## src/rtl/div_restoring.sv

```systemverilog
// Sequential signed restoring divider: q = a / b, r = a % b, one quotient bit per clock.
// Ports: clk, rst (sync, active-high), start, a, b in; q, r, done, busy, dbz, ovf out.
module div_restoring #(
  parameter int WIDTH = 4
) (
  input  logic             clk,
  input  logic             rst,
  input  logic             start,
  input  logic [WIDTH-1:0] a,
  input  logic [WIDTH-1:0] b,
  output logic [WIDTH-1:0] q,
  output logic [WIDTH-1:0] r,
  output logic             done,
  output logic             busy,
  output logic             dbz,
  output logic             ovf
);

  localparam int CW = $clog2(WIDTH + 1);
  localparam logic [WIDTH-1:0] MIN_V = {1'b1, {(WIDTH-1){1'b0}}};

  typedef enum logic [1:0] {
    IDLE,
    DIV,
    FIX
  } state_t;

  state_t state, nxt;

  logic [CW-1:0]    cnt;
  logic [WIDTH:0]   rem;
  logic [WIDTH-1:0] quo;
  logic [WIDTH-1:0] dvs;
  logic             sa;
  logic             sb;
  logic             z;
  logic             ov;

  logic [WIDTH-1:0] a_mag;
  logic [WIDTH-1:0] b_mag;
  logic [WIDTH+1:0] shl;
  logic [WIDTH+1:0] dvs_x;
  logic             ge;

  // |min| = 2^(WIDTH-1) is representable as an unsigned WIDTH-bit value.
  always_comb begin
    a_mag = a[WIDTH-1] ? -a : a;
    b_mag = b[WIDTH-1] ? -b : b;
    shl   = {rem, quo[WIDTH-1]};
    dvs_x = {2'b00, dvs};
    ge    = shl >= dvs_x;
  end

  always_ff @(posedge clk) begin
    if (rst) begin
      state <= IDLE;
    end else begin
      state <= nxt;
    end
  end

  always_comb begin
    nxt = state;
    unique case (state)
      IDLE: if (start) nxt = DIV;
      DIV:  if (cnt == CW'(1)) nxt = FIX;
      FIX:  nxt = IDLE;
      default: nxt = IDLE;
    endcase
  end

  always_ff @(posedge clk) begin
    if (rst) begin
      cnt  <= '0;
      rem  <= '0;
      quo  <= '0;
      dvs  <= '0;
      sa   <= 1'b0;
      sb   <= 1'b0;
      z    <= 1'b0;
      ov   <= 1'b0;
      q    <= '0;
      r    <= '0;
      done <= 1'b0;
      busy <= 1'b0;
      dbz  <= 1'b0;
      ovf  <= 1'b0;
    end else begin
      done <= 1'b0;
      unique case (state)
        IDLE: begin
          if (start) begin
            rem  <= '0;
            quo  <= a_mag;
            dvs  <= b_mag;
            sa   <= a[WIDTH-1];
            sb   <= b[WIDTH-1];
            z    <= (b == '0);
            ov   <= (a == MIN_V) && (b == '1);
            cnt  <= CW'(WIDTH);
            busy <= 1'b1;
          end
        end
        DIV: begin
          rem <= ge ? (WIDTH+1)'(shl - dvs_x)
                    : (WIDTH+1)'(shl);
          quo <= {quo[WIDTH-2:0], ge};
          cnt <= cnt - CW'(1);
        end
        FIX: begin
          // With a zero divisor every step subtracts nothing, so the
          // remainder ends as |a| and the sign fix below yields r = a.
          if (z) begin
            q <= '1;
          end else begin
            q <= (sa ^ sb) ? -quo : quo;
          end
          r    <= sa ? WIDTH'(-rem) : WIDTH'(rem);
          done <= 1'b1;
          busy <= 1'b0;
          dbz  <= z;
          ovf  <= ov;
        end
        default: ;
      endcase
    end
  end

endmodule
```

## config.mk

```make
export PLATFORM = ihp-sg13g2
export DESIGN_NAME = div_restoring
export DESIGN_NICKNAME = d
export VERILOG_FILES = /design/src/rtl/div_restoring.sv
export SDC_FILE = /design/constraint.sdc
export NUM_CORES = 1
export LEC_CHECK = 0
export ABC_AREA = 1
export BUFFER_PORTS_ARGS = -buffer_cell sg13g2_buf_2
export CORE_MARGIN = 35
export CORE_UTILIZATION = 40
export DETAILED_ROUTE_END_ITERATION = 7
export GPL_ROUTABILITY_DRIVEN = 0
export SLEW_MARGIN = 5
export SYNTH_ARGS = -nofsm -noshare
export SYNTH_HDL_FRONTEND = slang
export SYNTH_SLANG_ARGS = --single-unit
```

## constraint.sdc

```tcl
create_clock -name clk -period 1.7 [get_ports clk]
set_input_delay 0.17 -clock clk [delete_from_list [all_inputs] [get_ports clk]]
set_output_delay 0.17 -clock clk [all_outputs]
set_load 0.01 [all_outputs]
```

==> flow_summary.json, run 1 <==
{
  "outcome": "finished, final reports clean",
  "clk_root_buffer_cell": "sg13g2_buf_4",
  "fmaxAchievable_ghz": 0.7888,
  "final_min_period_over_clock_period_pct": 74.57,
  "metal4WireLength_um": 8,
  "synthFlopType": "sg13g2_dfrbpq_1",
  "use_metal4_pct": 0,
  "cts_htree_levels": 3,
  "ctsLongestPathBuffers": 2,
  "io_buffer_count": 22,
  "sequential_cell_area_um2": 1666,
  "die-height_um": 160.2,
  "final_routed_wirelength_um": 5924,
  "final_antenna_net_count": 0,
  "clock_tree_from_tritoncts": "built",
  "grt_antenna_before_repair": 0,
  "fillCellCount": 480,
  "initial_drt_pass_iterations": 4,
  "postSynthRegisterBits": 34,
  "rsz0062_at_grt": "no",
  "setup_violations": 0,
  "wl_metal2_um": 3225,
  "clk-insertion-delay-late_ns": 0.23,
  "cts_post_setup_buffers_inserted": 0,
  "critPathLaunchType": "flop",
  "tapcell.inserted": 0,
  "drc_errors": 0,
  "metal3RoutedLength_um": 2663,
  "via_count_of_the_first_global_routing_pass": 1548,
  "use_metal3_pct": 5.224,
  "multi_input_comb_area_um2": 1341,
  "critPathSlowestCell": "sg13g2_nand4_1",
  "max-slew-margin-rel_pct": 85.47,
  "ir_drop_mv": 7.051,
  "crit_arrival_ns": 1.37,
  "min_path_type": "primary input to flop",
  "setup_total_negative_slack_ns": 0,
  "netlist_instances": 221,
  "grt_max_degree": 9,
  "cpLargestDelayFamily": "simple AND/OR/NAND/NOR gates",
  "maxCapViolCount": 0,
  "global_route_hottest_layer": "Metal2",
  "worst-path-buf-inv": 1,
  "areaGrowthSynthToFinish_pct": 18.27,
  "rows": 23,
  "post_synth_num_cell_types": 26,
  "vias": 1507,
  "core_um2": 7804,
  "avgViaCountPerCell": 5.179,
  "drt_first_iter_violations": 104,
  "cts_hold_buffers": 0,
  "ys.warnings.count": 1,
  "place.detailed.hpwl_um": 4752,
  "fp.dieArea_um2": 25680,
  "floorplan.die.width_um": 160.2,
  "critPathRequiredTime_ns": 1.80,
  "grt_use_total_pct": 3.268,
  "synth_area_um2": 3257,
  "ys_seq_area_share_pct": 51.14,
  "cpPeakStageDelay_ns": 0.32,
  "layout.nets": 298,
  "grt_first_pass_wirelength_um": 9367,
  "timing_worst_setup_path_type": "flop to flop",
  "numPlacedInstances": 276,
  "cts_buffers": 9,
  "io_pins": 23,
  "wl_cell_um": 20.36,
  "timing_worst_slew_pin_value_ns": 0.3644,
  "power.static_leakage_uw": 0.2585,
  "cts_repair_resize_count": 0,
  "tritoncts_num_sinks": 34,
  "finalMaxSlewViolations": 0,
  "pwr_density_cell_nw_per_um2": 461.2,
  "layoutNonFillerInstCount": 291,
  "drive_above_1_share_pct": 14.09,
  "cp_cell_sequence": "inv_4 -> nand2_2 -> a21oi_2 -> nand2_2 -> nand3_1 -> nand4_1 -> nand2_1 -> nand3_1 -> a21oi_1",
  "metal2_usage_pct": 8.141,
  "category_of_the_worst_setup_path_capture_point": "flop",
  "clock-skew-final_ns": 0.006805,
  "pins_over_their_fanout_limit": 0,
  "antenna_cells": 0,
  "start_util_pct": 41.73,
  "final_cell_mix": "sg13g2_nand2_1, sg13g2_inv_1, sg13g2_dfrbpq_1, sg13g2_tiehi, sg13g2_o21ai_1",
  "synth_area_per_cell_um2": 14.74,
  "hold_violations": 0,
  "grt_remaining_overflow": 0,
  "layout.cells.most_common": "sg13g2_nand2_1",
  "clock_slew_at_reported_path_ffs_ns": 0.04,
  "final_period_minus_worst_setup_slack_ns": 1.268,
  "crit_fanout": 8
}
[cell usage after synthesis, types with 2 or more instances]
library cell,count,share of area [%]
sg13g2_nand2_1,37,8.2
sg13g2_dfrbpq_1,34,51
sg13g2_inv_1,30,5.0
sg13g2_o21ai_1,28,7.8
sg13g2_a21oi_1,24,6.7
sg13g2_nor2_1,14,3.1
sg13g2_nand3_1,10,2.8
sg13g2_xnor2_1,10,4.5
sg13g2_buf_1,5,1.1
sg13g2_nor3_1,5,1.4
sg13g2_nand2_2,3,1.0
sg13g2_nand4_1,3,1.0
sg13g2_inv_4,2,0.67
sg13g2_nand2b_1,2,0.56
sg13g2_nor2_2,2,0.67
sg13g2_nor2b_1,2,0.56
[final timing paths]
path / endpoint / from / slack (ns) / cells past startpoint
setup / recovery: rem[1]$_SDFFE_PP0P_ / rem[0]$_SDFFE_PP0P_ / 0.43 / 9
hold / removal: state[0]$_SDFFE_PP0P_ / rst / 0.07 / 2
setup reg to reg: rem[1]$_SDFFE_PP0P_ / rem[0]$_SDFFE_PP0P_ / 0.43 / 9
hold reg to reg: busy$_SDFFE_PP0P_ / busy$_SDFFE_PP0P_ / 0.29 / 2
[cell families (layout without fill, tap and decap cells)]
family,after synthesis,after routing,synth area share (%)
xor+xnor,11,11,4.903
simple gates,81,81,20.56
other cells,1,34,0.2228
flops,34,34,51.14
compound gates,55,55,15.71
buf+inv,39,76,7.465
[state kept, by name, indices dropped and copies added, names as in the netlist]
| name | flops |
|---|---|
| quo | 4 |
| z | 1 |
| dbz | 1 |
| sb | 1 |
| rem | 5 |
| dvs | 4 |
| sa | 1 |
| ov | 1 |
| r | 4 |
| cnt | 3 |
| busy | 1 |
| done | 1 |
| ovf | 1 |
| q | 4 |
| state | 2 |
[per-layer routing]
metal   share of wire, %  up-vias
Metal5              0.44        -
Metal4              0.14        2
Metal3                45        8
Metal2                54      648
Metal1                 -      849
[metrics by stage]
step,cell area (µm²),setup WS (ns),hold slack [ns],utilization [%],total power [µW]
floorplan,3496,0.7219,0.2679,-,1338
global placement,3689,0.4939,0.2820,47.27,1383
CTS,3852,0.4295,0.06700,49.36,1789
finish,3852,0.4323,0.07389,49.36,1777
detailed placement,3689,0.4586,0.2817,47.27,1385
global route,3852,0.3038,0.06216,49.36,1857
[power by group]
group,total (µW),internal [µW],switching [µW]
clock network,403,204,198
registers,1160,1140,24.5
logic,209,77.4,132
[final cells by class]
type / instances / area share (%)
flip-flops and latches: 34 / 43.24
inverters: 33 / 4.993
clock inverters: 6 / 0.8479
repair buffers: 28 / 6.312
clock buffers: 9 / 3.391
multi-input cells: 147 / 34.81
tie cells: 34 / 6.406
(Power assumes the default switching activity.)
==> run 2: changes to the inputs <==
Clock period 1.7 ns to 1.1 ns, I/O delays scaled along.
==> flow_summary.json, run 2 (same netlist as run 1, synthesis figures left out) <==
{
  "category_of_the_worst_setup_path_capture_point": "flop",
  "floorplan.die.width_um": 160.2,
  "p_int_uw": 2236,
  "rsz0062_at_grt": "yes",
  "maxCapViolCount": 0,
  "ir_drop_mv": 8.533,
  "total_power_uw": 2802,
  "via_count_of_the_first_global_routing_pass": 1702,
  "critPathRequiredTime_ns": 1.20,
  "clk_root_buffer_cell": "sg13g2_buf_4",
  "grt_antenna_before_repair": 0,
  "place.detailed.hpwl_um": 4867,
  "crit_fanout": 8,
  "final_cell_mix": "sg13g2_inv_1, sg13g2_nand2_1, sg13g2_tiehi, sg13g2_dfrbpq_1, sg13g2_o21ai_1",
  "reg_power_share_pct": 64.2,
  "die-height_um": 160.2,
  "io_buffer_count": 22,
  "cts_htree_levels": 3,
  "numPlacedInstances": 288,
  "setup_total_negative_slack_ns": 0,
  "layout.cells.most_common": "sg13g2_inv_1",
  "final_antenna_net_count": 0,
  "grt_max_degree": 9,
  "power.share.clock_pct": 22.0,
  "wl_cell_um": 19.44,
  "timing_worst_setup_path_type": "flop to flop",
  "sequential_cell_area_um2": 1671,
  "initial_drt_pass_iterations": 4,
  "p_switching_uw": 566.1,
  "crit_arrival_ns": 1.16,
  "metal3RoutedLength_um": 2908,
  "wl_metal2_um": 3025,
  "grt_remaining_overflow": 0,
  "tapcell.inserted": 0,
  "drt_first_iter_violations": 58,
  "hold-path-cell-count": 2,
  "grt_first_pass_wirelength_um": 9770,
  "fp.dieArea_um2": 25680,
  "p_sw_share_pct": 20.20,
  "reg2reg_depth": 11,
  "layout.nets": 317,
  "ctsLongestPathBuffers": 2,
  "reg2reg_to": "rem[0]$_SDFFE_PP0P_",
  "timing.hold.worst.start": "rst",
  "fmaxAchievable_ghz": 0.9369,
  "final_routed_wirelength_um": 6025,
  "final_min_period_over_clock_period_pct": 97.03,
  "clk-insertion-delay-late_ns": 0.22,
  "metal4WireLength_um": 91,
  "core_um2": 7804,
  "critPathLaunchType": "flop",
  "capture_endpoint_of_the_worst_hold_path": "z$_SDFFE_PP0P_",
  "antenna_cells": 0,
  "grt_use_total_pct": 3.329,
  "min_path_type": "primary input to flop",
  "power.static_leakage_uw": 0.2447,
  "clock_slew_at_reported_path_ffs_ns": 0.04,
  "io_pins": 23,
  "max-slew-margin-rel_pct": 89.29,
  "clock-skew-final_ns": 0.003781,
  "multi_input_comb_area_um2": 1352,
  "drive_above_1_share_pct": 16.77,
  "avgViaCountPerCell": 5.223,
  "drc_errors": 0,
  "pins_over_their_fanout_limit": 0,
  "critical_path.reg2reg.startpoint": "rem[0]$_SDFFE_PP0P_",
  "biggest_register": "rem",
  "worst-r2r-setup-slack_ns": 0.03,
  "largest_reg_flops": 5,
  "fillCellCount": 486,
  "tritoncts_num_sinks": 34,
  "setup_violations": 0,
  "outcome": "finished, final reports clean",
  "areaGrowthSynthToFinish_pct": 23.57,
  "finalMaxSlewViolations": 0,
  "pwr_density_cell_nw_per_um2": 696.2,
  "rows": 23,
  "clock_tree_from_tritoncts": "built",
  "hold_violations": 0,
  "cts_hold_buffers": 0,
  "cts_buffers": 9,
  "share_comb_of_total_power_pct": 13.8,
  "final_period_minus_worst_setup_slack_ns": 1.067,
  "timing_worst_slew_pin_value_ns": 0.2686,
  "layoutNonFillerInstCount": 310,
  "vias": 1619,
  "start_util_pct": 41.73
}
## run 2: cell count changes in the layout (fill, tap and decap cells not counted)
cell / change
sg13g2_buf_1: +14
sg13g2_buf_2: +4
sg13g2_buf_4: +1
sg13g2_dfrbpq_1: -3
sg13g2_dfrbpq_2: +3
sg13g2_inv_2: -1
sg13g2_inv_4: +1
sg13g2_nand2_1: -3
sg13g2_nand2_2: +3
## run 2: worst max-delay path, cell delays in order (launching register included)
cell	delay (ns)
sg13g2_dfrbpq_2	0.20
sg13g2_inv_4	0.03
sg13g2_nor2_2	0.07
sg13g2_a21oi_2	0.05
sg13g2_nand2_2	0.04
sg13g2_nand3_1	0.10
sg13g2_nand4_1	0.07
sg13g2_buf_4	0.13
sg13g2_nand2_2	0.05
sg13g2_nand2_2	0.03
sg13g2_nand3_1	0.08
sg13g2_a21oi_1	0.08
## run 2: final cells by class
cell class	instances	share of cell area (%)
Clock buffer	9	3.246
Clock inverter	6	0.8115
Inverter	33	4.869
Multi-Input combinational cell	147	33.59
Sequential cell	34	41.52
Tie cell	34	6.132
Timing Repair Buffer	47	9.829
## run 2: worst max-delay path by stage
stage	from	endpoint	slack (ns)	depth (start not counted)
after floorplan	rem[0]$_SDFFE_PP0P_	rem[0]$_SDFFE_PP0P_	0.12	10
final	rem[0]$_SDFFE_PP0P_	rem[0]$_SDFFE_PP0P_	0.03	11
after global routing	rem[0]$_SDFFE_PP0P_	rem[2]$_SDFFE_PP0P_	-0.04	10
after detailed placement	rem[0]$_SDFFE_PP0P_	rem[0]$_SDFFE_PP0P_	0.04	10
after global placement	dvs[1]$_SDFFE_PP0P_	rem[1]$_SDFFE_PP0P_	0.06	9
after CTS	rem[0]$_SDFFE_PP0P_	rem[0]$_SDFFE_PP0P_	0.02	10
## run 2: metrics by stage
stage	instance area, µm²	worst slack [ns]	util [%]	hold slack, ns
after global routing	4024	-0.03627	51.57	0.04040
after CTS	3948	0.01918	50.59	0.04352
after global placement	3785	0.06246	48.50	0.2809
after floorplan	3496	0.1219	-	0.2094
final	4024	0.03267	51.57	0.04980
after detailed placement	3785	0.03730	48.50	0.2832
## run 2: power by group through the flow
stage / Sequential (µW) / Combinational (µW) / Clock, µW
3_5_place_dp: 1820 / 351 / 0
3_3_place_gp: 1820 / 347 / 0
6_report: 1800 / 387 / 617
2_1_floorplan: 1810 / 256 / 0
5_1_grt: 1800 / 437 / 691
4_1_cts: 1800 / 352 / 644
## run 2: per-layer routing
metal / share of wire, % / vias up / global-route usage (%)
Metal5: 0 / - / 0
Metal4: 1.5 / 0 / 0
Metal3: 48 / 20 / 5.923
Metal2: 50 / 713 / 7.527
Metal1: - / 886 / -
## run 2: timing repair
item / 4_1_cts / 5_1_grt
resized for setup: 0 / 8
setup buffers: 0 / 7
endpoints found under the setup margin: 0 / 5
